## config.mk

```make
export PLATFORM = asap7
export DESIGN_NAME = muldiv_seq_unit
export DESIGN_NICKNAME = d
export VERILOG_FILES = /design/src/rtl/muldiv_seq_unit.sv
export SDC_FILE = /design/constraint.sdc
export NUM_CORES = 1
export LEC_CHECK = 0
export BUFFER_PORTS_ARGS = -buffer_cell BUFx4_ASAP7_75t_R
export CORE_MARGIN = 0.75
export CORE_UTILIZATION = 40
export CORNER = BC
export CTS_BUF_LIST = BUFx4_ASAP7_75t_R
export DETAILED_ROUTE_END_ITERATION = 10
export GPL_TIMING_DRIVEN = 0
export PLACE_DENSITY_LB_ADDON = 0.08
export SETUP_SLACK_MARGIN = 50.0
export SYNTH_ARGS = -nofsm -noshare
export SYNTH_HDL_FRONTEND = slang
export SYNTH_SLANG_ARGS = --single-unit
export TNS_END_PERCENT = 10
```

## constraint.sdc

```tcl
# times in ps, capacitances in fF
create_clock -name CLK -period 640 [get_ports CLK]
set_input_delay 96 -clock CLK [delete_from_list [all_inputs] [get_ports CLK]]
set_output_delay 96 -clock CLK [all_outputs]
set_load 2 [all_outputs]
```

## src/rtl/muldiv_seq_unit.sv

```systemverilog
// muldiv_seq_unit: multi-cycle shift-add multiply / restoring divide with a HI/LO result.
// Operands are latched on start; WIDTH iterations run in RUN, and FIX applies the sign
// correction and publishes hi/lo with a one-cycle done pulse.
// Optional build macro: MULDIV_EARLY_TERM_EN (a multiply ends once the remaining multiplier bits are zero).
module muldiv_seq_unit #(
   parameter  int WIDTH = 32,
   localparam int CNT_W = $clog2(WIDTH) + 1
) (
   input  logic             CLK,
   input  logic             RST,
   input  logic             start,
   input  logic             op_div,
   input  logic             sign,
   input  logic             cancel,
   input  logic [WIDTH-1:0] A,
   input  logic [WIDTH-1:0] B,
   output logic             busy,
   output logic             done,
   output logic [WIDTH-1:0] hi,
   output logic [WIDTH-1:0] lo,
   output logic             div_zero
);
   localparam int AW = 2*WIDTH + 1;

   typedef enum logic [1:0] {S_IDLE = 2'd0, S_RUN = 2'd1, S_FIX = 2'd2} state_t;

   state_t           state_q, state_d;
   logic [CNT_W-1:0] cnt_q, cnt_d;
   logic [AW-1:0]    acc_q, acc_d;      // mul: {upper+carry, multiplier}; div: {rem, quo}
   logic [WIDTH-1:0] opnd_q, opnd_d;    // multiplicand or divisor magnitude
   logic [WIDTH-1:0] araw_q, araw_d;    // original A, reported as hi on divide-by-zero
   logic             is_div_q, is_div_d, neg_res_q, neg_res_d, neg_a_q, neg_a_d, dz_q, dz_d;
   logic [WIDTH-1:0] hi_q, hi_d, lo_q, lo_d;
   logic             div_zero_q, div_zero_d, done_q, done_d;

   logic             a_neg, b_neg;
   logic [WIDTH-1:0] a_mag, b_mag;
   logic [WIDTH:0]   mul_sum, mul_up;
   logic [AW-1:0]    mul_step, mul_next, div_sh, div_step;
   logic [WIDTH+1:0] div_trial;
   logic [2*WIDTH-1:0] prod_fix;
   logic [WIDTH-1:0] quo_fix, rem_fix;
   logic             early, skip_run;

   assign a_neg = sign & A[WIDTH-1];
   assign b_neg = sign & B[WIDTH-1];
   assign a_mag = a_neg ? -A : A;
   assign b_mag = b_neg ? -B : B;

   // one shift-add step: add multiplicand on multiplier LSB, then shift right
   assign mul_sum  = acc_q[AW-1:WIDTH] + {1'b0, opnd_q};
   assign mul_up   = acc_q[0] ? mul_sum : acc_q[AW-1:WIDTH];
   assign mul_step = {mul_up, acc_q[WIDTH-1:0]} >> 1;

   // one restoring step: shift left, keep the trial difference if it did not go negative
   assign div_sh    = {acc_q[AW-2:0], 1'b0};
   assign div_trial = {1'b0, div_sh[AW-1:WIDTH]} - {2'b00, opnd_q};
   assign div_step  = div_trial[WIDTH+1] ? div_sh : {div_trial[WIDTH:0], div_sh[WIDTH-1:1], 1'b1};

`ifdef MULDIV_EARLY_TERM_EN
   // multiplier bits not yet consumed after this step sit in acc_q[cnt_q-1:1]
   logic [WIDTH-1:0] rest_mask;
   assign rest_mask = {WIDTH{1'b1}} >> (WIDTH + 1 - int'(cnt_q));
   assign early     = !is_div_q && (cnt_q > CNT_W'(1)) &&
                      (((acc_q[WIDTH-1:0] >> 1) & rest_mask) == '0);
   assign mul_next  = early ? (mul_step >> (cnt_q - CNT_W'(1))) : mul_step;
   assign skip_run  = !op_div && (b_mag == '0);
`else
   assign early     = 1'b0;
   assign mul_next  = mul_step;
   assign skip_run  = 1'b0;
`endif

   assign prod_fix = neg_res_q ? -acc_q[2*WIDTH-1:0] : acc_q[2*WIDTH-1:0];
   assign quo_fix  = neg_res_q ? -acc_q[WIDTH-1:0] : acc_q[WIDTH-1:0];
   assign rem_fix  = neg_a_q ? -acc_q[2*WIDTH-1:WIDTH] : acc_q[2*WIDTH-1:WIDTH];

   // state register
   always_ff @(posedge CLK or negedge RST) begin
      if (!RST) state_q <= S_IDLE;
      else      state_q <= state_d;
   end

   // next-state: cancel beats start in IDLE and aborts RUN/FIX
   always_comb begin
      state_d = state_q;
      case (state_q)
         S_IDLE: if (start && !cancel) state_d = skip_run ? S_FIX : S_RUN;
         S_RUN:  if (cancel) state_d = S_IDLE;
                 else if (cnt_q == CNT_W'(1) || early) state_d = S_FIX;
         S_FIX:  state_d = S_IDLE;
         default: state_d = S_IDLE;
      endcase
   end

   // outputs
   always_comb begin
      busy     = (state_q != S_IDLE);
      done     = done_q;
      hi       = hi_q;
      lo       = lo_q;
      div_zero = div_zero_q;
   end

   // datapath next-state: load on accept, iterate in RUN, publish in FIX
   always_comb begin
      cnt_d      = cnt_q;
      acc_d      = acc_q;
      opnd_d     = opnd_q;
      araw_d     = araw_q;
      is_div_d   = is_div_q;
      neg_res_d  = neg_res_q;
      neg_a_d    = neg_a_q;
      dz_d       = dz_q;
      hi_d       = hi_q;
      lo_d       = lo_q;
      div_zero_d = div_zero_q;
      done_d     = 1'b0;
      case (state_q)
         S_IDLE: if (start && !cancel) begin
            is_div_d  = op_div;
            neg_res_d = a_neg ^ b_neg;
            neg_a_d   = a_neg;
            dz_d      = (B == '0);
            araw_d    = A;
            opnd_d    = op_div ? b_mag : a_mag;
            acc_d     = {{(WIDTH+1){1'b0}}, (op_div ? a_mag : b_mag)};
            cnt_d     = skip_run ? '0 : CNT_W'(WIDTH);
         end
         S_RUN: if (!cancel) begin
            acc_d = is_div_q ? div_step : mul_next;
            cnt_d = early ? '0 : cnt_q - CNT_W'(1);
         end
         S_FIX: if (!cancel) begin
            done_d = 1'b1;
            if (!is_div_q) begin
               {hi_d, lo_d} = prod_fix;
               div_zero_d   = 1'b0;
            end else if (dz_q) begin
               hi_d       = araw_q;
               lo_d       = '1;
               div_zero_d = 1'b1;
            end else begin
               hi_d       = rem_fix;
               lo_d       = quo_fix;
               div_zero_d = 1'b0;
            end
         end
         default: ;
      endcase
   end

   // datapath registers
   always_ff @(posedge CLK or negedge RST) begin
      if (!RST) begin
         cnt_q      <= '0;
         acc_q      <= '0;
         opnd_q     <= '0;
         araw_q     <= '0;
         is_div_q   <= 1'b0;
         neg_res_q  <= 1'b0;
         neg_a_q    <= 1'b0;
         dz_q       <= 1'b0;
         hi_q       <= '0;
         lo_q       <= '0;
         div_zero_q <= 1'b0;
         done_q     <= 1'b0;
      end else begin
         cnt_q      <= cnt_d;
         acc_q      <= acc_d;
         opnd_q     <= opnd_d;
         araw_q     <= araw_d;
         is_div_q   <= is_div_d;
         neg_res_q  <= neg_res_d;
         neg_a_q    <= neg_a_d;
         dz_q       <= dz_d;
         hi_q       <= hi_d;
         lo_q       <= lo_d;
         div_zero_q <= div_zero_d;
         done_q     <= done_d;
      end
   end

endmodule

```

==> results_dict.tcl, run 1 <==
set metrics [dict create \
    outcome "finished clean" \
    relSlewSlack_pct 2.80 \
    min_path_type "in -> async" \
    root_buffer "BUFx4" \
    drive_above_1_share_pct 44.2 \
    slew_viol_final 0 \
    post_drt_wl_per_cell_um 3.51 \
    p_clk_share_pct 10.1 \
    p_sw_share_pct 43.8 \
    drtIter0Drc 546 \
    final-seq-area_sq_um 78.5 \
    finClkSkew_ps 8.56 \
    synth-seq-cells 207 \
    grt_pass1_wl_mm 14.6 \
    critPathSlowestCell "DFFASRHQNx1" \
    ant_nets 0 \
    drc_errors 0 \
    synth_ff_type "DFFASRHQNx1" \
    nets 2796 \
    path_class "reg -> reg" \
    cts_sinks 207 \
    ys_types 43 \
    cts_tree "built" \
    cts_made_buffers 42 \
    timing.final.crit_share_pct 61.8 \
    wl_m4_mm 1.21 \
    critPathMaxStageDelay_ps 51 \
    maxCapViolCount 0 \
    p_sw_mw 1.85 \
    ios 137 \
    synth_top_area_share_pct 26.3 \
    placed_cell_area_sq_um 329 \
    p_int_mw 2.37 \
    die_w_um 28.8 \
    clock.fmax_mhz 2530 \
    vdd_ir_drop_max_v 0.00411 \
    track_usage_pct 14.9 \
    first_global_vias 21924 \
    place_congestion 0.640 \
    post_cts_resized 0 \
    synth_area_leader_cell "DFFASRHQNx1" \
    cts_hold_buf 0 \
    rsz0062_at_grt "no" \
    r2r_slack_ps 245 \
    crit_path_end_kind "flip-flop" \
    rows 100 \
    area_growth_pct 12.6 \
    multi_input_area_sq_um 198 \
    grt_max_degree 76 \
    die_height_um 28.8 \
    cp-start-kind "flip-flop" \
    drt_wl_total_mm 10.5 \
    cts_setup_buffers 0 \
    final-setup-viol-count 0 \
    crit_arrival_ps 456 \
    finalSetupTns_ps 0 \
    via_per_inst 8.53 \
    worst_pin_slew_ps 311 \
    yosysSeqAreaShare_pct 26.3 \
    syn_avg_cell_area_sq_um 0.128 \
    seqPwrFrac_pct 18.3 \
    final.fill_count 4061 \
    grt-ovfl-total 0 \
    synthTopCellsByArea "DFFASRHQNx1 26%, XNOR2x2 13%, AO21x1 6.9%, OA21x2 5.0%, AND2x2 4.3%" \
    yosys_warnings 1 \
    die_area_sq_um 830 \
    clk_pin_slew_ps 14 \
    ctsHtreeMaxLevel 2 \
    n_antenna_cell 0 \
    combPwrFrac_pct 71.7 \
    critical_path.max_fanout 10 \
    preCtsSetupSlack_ps 215 \
    worst_hold_slack_ps 21.9 \
    syn_inst 2337 \
    wl_m2_mm 4.10 \
    powerDensity_nw_per_um2 12600 \
    p_leak_nw 214 \
    min_period_ps 395 \
    vias 25635 \
    required_ps 701 \
    worst_slack_ps 245 \
    port_buffers 135 \
    syn-cell-area_sq_um 298 \
    hold_viol 0 \
    start_util_pct 40.5 \
    path_cells "BUFx2, AND2x2, FAx1, MAJx2, OA211x2, OA21x2, OA31x2, OR4x1, BUFx3, BUFx3, OAI21x1, AO31x2, AND2x2" \
    wl_m3_mm 4.91 \
    core_sq_um 736 \
    ys_async_sr_fraction_pct 100 \
    final_area_sq_um 336 \
    insertion_delay_ps 78 \
    cts_buffer_depth 3 \
    dr.pass1.iters 4 \
    dp_hpwl_mm 8.19 \
]
==> worst max-delay path, delay by kind of cell (launching register included) <==
kind,cells,cell delay [ps]
DFF,1,51
AOI/OAI and AO/OA,5,103
adders and majority gates,2,49
and+or+nand+nor,3,74
buffers and inverters,3,88
==> area by class of cell <==
type                       instances  area share, %
multi-input combinational       1757           59.0
sequential                       207           23.4
timing repair buffer             137           4.30
buffer                           183           4.01
tie                              207           2.70
inverter                         189           2.47
tap                              251           2.18
clock buffer                      53           1.61
clock inverter                    21          0.404
==> path summary, 6_finish.rpt <==
check	cells after the start	start	end
max	13	acc_q[31]	acc_q[61]
min	1	RST	lo[6]
max reg2reg	13	acc_q[31]	acc_q[61]
min reg2reg	1	lo[13]	lo[13]
max in group asynchronous	3	RST	done
min in group CLK	1	lo[13]	lo[13]
==> synthesized netlist by cell type (all sizes together) (12+ instances only) <==
cell type	count
AOI21	22
AOI22	33
AND5	12
OA211	99
MAJ	49
AO21	236
BUF	183
AND2	147
INV	189
NAND2	135
DFFASRHQN	207
OR4	24
AO221	29
OAI21	39
OR2	47
OA21	146
OR3	87
AND4	43
NAND3	12
AND3	88
XNOR2	240
AO32	25
XOR2	52
NOR2	108
==> routing by layer <==
| layer | up-vias | GRT usage (%) | share of wire, % |
|---|---|---|---|
| M6 | 0 | 0 | 0 |
| M5 | 2 | 3.27 | 3.2 |
| M7 | - | 0 | 0 |
| M1 | 8702 | - | - |
| M2 | 14668 | 36.2 | 39 |
| M3 | 2032 | 28.9 | 47 |
| M4 | 231 | 4.30 | 11 |
==> sequential cells by signal, summed over array words and instances (netlist names) <==
name / flops
done: 1
hi: 32
div_zero: 1
dz_q: 1
neg_res_q: 1
cnt_q: 6
state_q: 2
lo: 32
acc_q: 65
opnd_q: 32
araw_q: 32
neg_a_q: 1
is_div_q: 1
==> cell usage in the layout (no fill, tap or decap), types with 33 or more instances in the layout <==
cell type and count:
NOR2x1 108, BUFx2 173, OA211x2 99, XNOR2x2 236, OAI21x1 39, AND3x1 88
AOI22x1 33, INVx1 187, AO21x1 236, TIEHIx1 207, DFFASRHQNx1 207, XOR2x2 52
AND4x1 43, MAJx2 49, OR2x2 47, BUFx4 187, NAND2x1 135, OR3x1 87
OA21x2 146, AND2x2 147
==> cells by family after synthesis <==
family	synth area share, %
and+or+nand+nor	22.1
AOI/OAI and AO/OA	26.3
buffers and inverters	7.30
xor gates and xnor gates	15.7
DFF	26.3
adders and majority gates	2.29
other	0.0147
==> power by group through the flow <==
stage	sequential, mW	clock, mW	combinational (mW)
2_1_floorplan	0.752	0	2.53
3_3_place_gp	0.780	0	2.97
3_5_place_dp	0.778	0	2.98
4_1_cts	0.768	0.430	2.99
5_1_grt	0.778	0.452	3.10
6_report	0.770	0.425	3.02
==> metrics by stage <==
stage | power, mW | std cells | utilization [%]
after floorplan | 3.29 | 2543 | -
after global placement | 3.75 | 2929 | 44.6
after detailed placement | 3.76 | 2931 | 44.7
after CTS | 4.19 | 3005 | 45.6
after global routing | 4.33 | 3005 | 45.6
final | 4.22 | 3005 | 45.6
Power figures use the tool's default switching activity.
==> run 2: changes to the inputs <==
--- a/config.mk
+++ b/config.mk
@@ -5,6 +5,7 @@
 export SDC_FILE = /design/constraint.sdc
 export NUM_CORES = 1
 export LEC_CHECK = 0
+export ABC_AREA = 1
 export BUFFER_PORTS_ARGS = -buffer_cell BUFx4_ASAP7_75t_R
 export CORE_MARGIN = 0.75
 export CORE_UTILIZATION = 40
==> constraint.sdc (replaced) <==
# times in ps, capacitances in fF
create_clock -name CLK -period 368 [get_ports CLK]
set_input_delay 55.2 -clock CLK [delete_from_list [all_inputs] [get_ports CLK]]
set_output_delay 55.2 -clock CLK [all_outputs]
set_load 2 [all_outputs]
==> run 2 against run 1 <==
Compared with the run above: worst hold slack worse by 15 ps; die area grew 13%; sequential power rose by 90%; sequential cell count unchanged; sequential share of layout area shrank 2.7 points; via count grew 11%; cell area rose by 13%; wire length rose by 12%; cell count is 20% higher.
==> results_dict.tcl, run 2 <==
set metrics [dict create \
    largest_reg_flops 65 \
    vias 28405 \
    drt_wl_total_mm 11.9 \
    critPathSlowestCell "DFFASRHQNx1" \
    utilization_pct 45.2 \
    synth.most_common_cell "INVx1" \
    synthXorXnorAreaFrac_pct 9.98 \
    ys_types 46 \
    cp-start-kind "flip-flop" \
    slew_viol_final 0 \
    first_global_vias 24882 \
    p_leak_nw 230 \
    finClkSkew_ps 5.99 \
    grt_max_degree 84 \
    drive_above_1_share_pct 29.0 \
    r2r-end "acc_q[41]" \
    ant_nets 0 \
    min_period_ps 310 \
    syn_avg_cell_area_sq_um 0.116 \
    p_total_mw 9.39 \
    n_antenna_cell 0 \
    crit_arrival_ps 368 \
    start_util_pct 40.3 \
    dr.pass1.iters 4 \
    drc_errors 0 \
    synth_ff_type "DFFASRHQNx1" \
    min_path_type "in -> async" \
    vdd_ir_drop_max_v 0.00562 \
    maxCapViolCount 0 \
    worst_pin_slew_ps 221 \
    final.fill_count 4712 \
    place_congestion 0.630 \
    die_height_um 30.6 \
    dp_hpwl_mm 9.75 \
    r2r_slack_ps 58 \
    yosys.area_share.simple_pct 26.5 \
    cts_made_buffers 41 \
    cts_buffer_depth 3 \
    relSlewSlack_pct 30.9 \
    syn_inst 2903 \
    crit_start "acc_q[31]" \
    ctsHtreeMaxLevel 2 \
    synthTopCellsByArea "DFFASRHQNx1 23%, NOR2x1 8.2%, AOI21x1 8.1%, XOR2x2 7.9%, NAND2x1 7.5%" \
    timing.final.crit_share_pct 84.1 \
    post_drt_wl_per_cell_um 3.29 \
    path_cells "INVx2, NOR2x2, FAx1, NAND2x1, OAI21x1, NAND2x1, AOI21x1, OAI21x1, NAND3x2, INVx4, BUFx6f, NAND2x1, AOI22x1, OAI21x1" \
    root_buffer "BUFx4" \
    rows 107 \
    endpoint "acc_q[41]" \
    cts_tree "built" \
    yosysSeqAreaShare_pct 23.2 \
    ys_async_sr_fraction_pct 100 \
    r2r_cells 14 \
    outcome "finished clean" \
    layout_common_cells "383 x INVx1, 314 x NOR2x1, 285 x NAND2x1" \
    grt-ovfl-total 0 \
    synth_top_area_share_pct 23.2 \
    final-setup-viol-count 0 \
    crit_path_end_kind "flip-flop" \
    nets 3385 \
    synth_adder_area_share_pct 1.09 \
    die_area_sq_um 935 \
    critPathMaxStageDelay_ps 56 \
    cts_sinks 207 \
    synth-seq-cells 207 \
    track_usage_pct 15.1 \
    synth-compound-area-share_pct 29.8 \
    clock.fmax_mhz 3230 \
    synth_comb_area_leader "compound AO/OA/AOI/OAI gates" \
    yosys_warnings 1 \
    rsz0062_at_grt "no" \
    final_common_cell "INVx1" \
    clk_pin_slew_ps 13 \
    critical_path.max_fanout 10 \
    syn-cell-area_sq_um 338 \
    powerDensity_nw_per_um2 24800 \
    path_class "reg -> reg" \
    die_w_um 30.6 \
    core_sq_um 839 \
    regMostFlops "acc_q" \
    required_ps 427 \
    hold_viol 0 \
    insertion_delay_ps 79 \
    port_buffers 135 \
    area_growth_pct 12.1 \
    synth_area_leader_cell "DFFASRHQNx1" \
    yosys-top-cells-count "389 x INVx1, 315 x NOR2x1, 288 x NAND2x1" \
    grt_pass1_wl_mm 16.6 \
    drtIter0Drc 568 \
    ios 137 \
    via_per_inst 7.87 \
    reg2reg_from "acc_q[31]" \
]
-- run 2: cell types whose count changed in the layout (fill, tap and decap cells not counted), sizes merged, moves of 27 or more --
cell	previous run	this run
AOI21	22	236
INV	210	415
OAI21	39	203
AND4	43	13
NOR2	108	320
OR2	47	20
OA211	99	5
NAND3	12	43
XOR2	52	167
NAND2	135	292
OR3	87	5
XNOR2	240	43
-- run 2: cell families (layout without fill, tap and decap cells) --
family                     count (synthesis)  count (layout)
AOI/OAI and AO/OA                        921             921
xor gates and xnor gates                 210             210
adders and majority gates                 27              27
buffers and inverters                    571             803
DFF                                      207             207
other                                      1             207
and+or+nand+nor                          966             966
-- run 2: timing repair --
action	in CTS	in global routing
endpoints found under the setup margin	33	30
hold buffers	7	3
resized for setup	2	11
gates cloned	0	0
pin swaps	1	1
endpoints found under the hold margin	51	3
setup buffers	4	10
-- run 2: how the worst min path moves through the flow --
| stage | startpoint | end | cells past startpoint |
|---|---|---|---|
| 2_1_floorplan | hi[10] | hi[10] | 1 |
| 3_3_place_gp | hi[10] | hi[10] | 1 |
| 3_5_place_dp | lo[19] | lo[19] | 1 |
| 4_1_cts | A[31] | araw_q[31] | 3 |
| 5_1_grt | B[29] | dz_q | 3 |
| 6_report | RST | opnd_q[13] | 3 |
-- run 2: layout make-up --
class	count	area, sq um	share of cell area (%)
buffer	168	13.7	3.61
clock buffer	58	5.92	1.56
clock inverter	13	1.08	0.285
inverter	403	18.0	4.74
multi-input combinational	2124	229	60.3
sequential	207	78.5	20.7
tap	268	7.81	2.06
tie	207	9.05	2.39
timing repair buffer	161	16.4	4.34
-- run 2: power breakdown --
group          leakage [nW]  total [mW]  switching, mW  internal, mW
sequential             23.8        1.46          0.278          1.18
clock                  4.96       0.746          0.361         0.385
combinational           202        7.19           4.21          2.98
-- run 2: metrics by stage --
stage                     hold WS (ps)  instances  setup WS [ps]  TNS (ps)  instance area [sq um]
after floorplan                   36.9       3109           79.7         0                    347
after global placement            39.2       3512          -1.78     -3.39                    369
after detailed placement          39.3       3514          -1.62     -2.79                    369
after CTS                        0.665       3596           51.1         0                    377
after global routing             0.524       3609           49.7         0                    379
final                             6.48       3609           58.4         0                    379
-- run 2: routing by layer --
layer | global-route usage, % | share of wire [%] | up-vias | wire (um)
M6 | 0 | 0 | 0 | 0
M4 | 4.44 | 10 | 243 | 1240
M7 | 0 | 0 | - | 0
M5 | 2.79 | 2.8 | 0 | 328
M2 | 34.8 | 38 | 16224 | 4460
M3 | 31.3 | 49 | 1886 | 5840
M1 | - | - | 10052 | -
-- run 2: worst max-delay path, delay by kind of cell, from the launching register on --
| family | cells | cell delay (ps) |
|---|---|---|
| AO/OA/AOI/OAI | 5 | 70 |
| flip-flops | 1 | 56 |
| AND/OR/NAND/NOR | 5 | 70 |
| adder cells (fa/ha/maj) | 1 | 27 |
| buffers and inverters | 3 | 56 |
==> run 3: changes to the inputs <==
--- a/config.mk
+++ b/config.mk
@@ -5,7 +5,7 @@
 export SDC_FILE = /design/constraint.sdc
 export NUM_CORES = 1
 export LEC_CHECK = 0
-export ABC_AREA = 1
+export ABC_AREA = 0
 export BUFFER_PORTS_ARGS = -buffer_cell BUFx4_ASAP7_75t_R
 export CORE_MARGIN = 0.75
 export CORE_UTILIZATION = 40
==> constraint.sdc (replaced) <==
# times in ps, capacitances in fF
create_clock -name CLK -period 264 [get_ports CLK]
set_input_delay 39.6 -clock CLK [delete_from_list [all_inputs] [get_ports CLK]]
set_output_delay 39.6 -clock CLK [all_outputs]
set_load 2 [all_outputs]
==> run 3 against run 2 <==
Compared with the run above: the flow now finishes with violations (negative setup slack); global-route usage is essentially flat; power grew 13%; first-iteration DRC count shrank 1.6%; worst hold slack lost 1.1 ps; setup slack lost 140 ps; register-to-register slack lost 140 ps; sequential cell count is the same; fmax shrank 11%; die area shrank 11%; cell count shrank 13%; critical endpoint is now acc_q[51]; largest power group unchanged.
==> results_dict.tcl, run 3 (synthesis gave the netlist of run 1 again) <==
set metrics [dict create \
    outcome "finished, violations left" \
    failed_checks "negative setup slack" \
    min_delay_worst_endpoint "araw_q[1]" \
    cts_sinks 207 \
    worst_pin_slew_ps 238 \
    min_period_ps 347 \
    whs_path_depth 4 \
    ios 137 \
    r2r-end "acc_q[51]" \
    r2r_slack_ps -83 \
    start_util_pct 40.5 \
    reg2reg_from "acc_q[31]" \
    slew_viol_final 0 \
    n_antenna_cell 0 \
    p_total_mw 10.6 \
    grt_max_degree 76 \
    powerDensity_nw_per_um2 30300 \
    critPathSlowestCell "DFFASRHQNx1" \
    regMostFlops "acc_q" \
    ctsHtreeMaxLevel 2 \
    place_congestion 0.641 \
    ant_nets 0 \
    die_w_um 28.8 \
    r2r_cells 13 \
    holdCritStartpoint "A[1]" \
    crit_path_end_kind "flip-flop" \
    hold_viol 0 \
    nets 2925 \
    cts_tree "built" \
    drtIter0Drc 559 \
    dp_hpwl_mm 8.16 \
    drt_wl_total_mm 10.8 \
    path_cells "BUFx6f, AND2x4, FAx1, MAJx2, OA211x2, OA21x2, OA31x2, OR4x2, BUFx3, BUFx6f, AND2x4, XNOR2x2, AO211x2" \
    timing.final.crit_share_pct 131 \
    required_ps 324 \
    rsz0062_at_grt "yes" \
    port_buffers 135 \
    cp-start-kind "flip-flop" \
    grt_pass1_wl_mm 14.9 \
    cts_made_buffers 41 \
    clock.fmax_mhz 2890 \
    min_path_type "in -> reg" \
    worst_slack_ps -82.5 \
    critical_path.max_fanout 5 \
    critPathMaxStageDelay_ps 51 \
    first_global_vias 22555 \
    post_drt_wl_per_cell_um 3.44 \
    grt-ovfl-total 0 \
    final-setup-viol-count 72 \
    finClkSkew_ps 8.55 \
    largest_reg_flops 65 \
    root_buffer "BUFx4" \
    insertion_delay_ps 78 \
    preCtsSetupSlack_ps -108 \
    relSlewSlack_pct 25.6 \
    path_class "reg -> reg" \
    final_common_cell "XNOR2x2" \
    maxCapViolCount 0 \
    track_usage_pct 15.1 \
    die_height_um 28.8 \
    dr.pass1.iters 6 \
    rows 100 \
    p_leak_nw 230 \
    die_area_sq_um 830 \
    crit_arrival_ps 407 \
    via_per_inst 8.39 \
    finalSetupTns_ps -3757 \
    vias 26281 \
    clk_pin_slew_ps 13 \
    drc_errors 0 \
    core_sq_um 736 \
    vdd_ir_drop_max_v 0.00923 \
    layout_common_cells "236 x XNOR2x2, 227 x AO21x1, 213 x BUFx2" \
    area_growth_pct 17.8 \
    drive_above_1_share_pct 48.2 \
    cts_buffer_depth 3 \
]
==> run 3: through the flow <==
stage / cell area, sq um / utilization, % / cells / hold slack (ps)
global route: 352 / 47.8 / 3131 / 0.0660
finish: 352 / 47.8 / 3131 / 5.38
detailed placement: 330 / 44.8 / 2931 / 38.5
floorplan: 308 / - / 2543 / 22.7
global placement: 329 / 44.7 / 2929 / 38.3
CTS: 350 / 47.6 / 3125 / 0.0390
==> run 3: worst max-delay path by stage <==
stage          slack (ps)  depth (start not counted)        end  startpoint
4_1_cts               -79                         14  acc_q[50]   acc_q[31]
6_report              -83                         13  acc_q[51]   acc_q[31]
3_5_place_dp         -108                         13  acc_q[61]   acc_q[31]
5_1_grt               -90                         14  acc_q[50]   acc_q[31]
2_1_floorplan         -71                         13  acc_q[59]   acc_q[32]
3_3_place_gp         -108                         13  acc_q[61]   acc_q[31]
==> run 3: final cells by class <==
type / instances / area (sq um)
Buffer: 183 / 15.7
Multi-Input combinational cell: 1757 / 200
Timing Repair Buffer: 267 / 25.7
Inverter: 189 / 8.46
Fill cell: 4164 / 385
Sequential cell: 207 / 78.5
Tie cell: 207 / 9.05
Clock inverter: 14 / 0.875
Clock buffer: 56 / 5.72
Tap cell: 251 / 7.32
==> run 3: critical path, delay by kind of cell, from the launching register on <==
| kind | cells | cell delay (ps) |
|---|---|---|
| compound gates | 4 | 84 |
| simple gates | 3 | 71 |
| flops | 1 | 51 |
| buf+inv | 3 | 51 |
| fa+ha+maj | 2 | 44 |
| xor+xnor | 1 | 20 |
==> run 3: per-layer routing <==
layer | vias up | wire (um) | track usage (%)
M7 | - | 0 | 0
M6 | 0 | 0 | 0
M5 | 2 | 245 | 2.48
M4 | 215 | 1370 | 4.69
M3 | 2066 | 5070 | 29.8
M2 | 15042 | 4110 | 36.9
M1 | 8956 | - | -
==> run 3: power by group <==
| group | switching [mW] | leakage [nW] | internal [mW] |
|---|---|---|---|
| logic | 3.77 | 201 | 4.01 |
| clock network | 0.511 | 4.78 | 0.518 |
| registers | 0.301 | 24.1 | 1.54 |
==> run 3: what timing repair did <==
item | 4_1_cts | 5_1_grt
setup buffers | 46 | 2
endpoints found under the hold margin | 103 | 4
resized for setup | 134 | 30
pin swaps | 63 | 50
setup endpoints to repair | 164 | 147
cloned | 1 | 0
hold buffers | 77 | 4
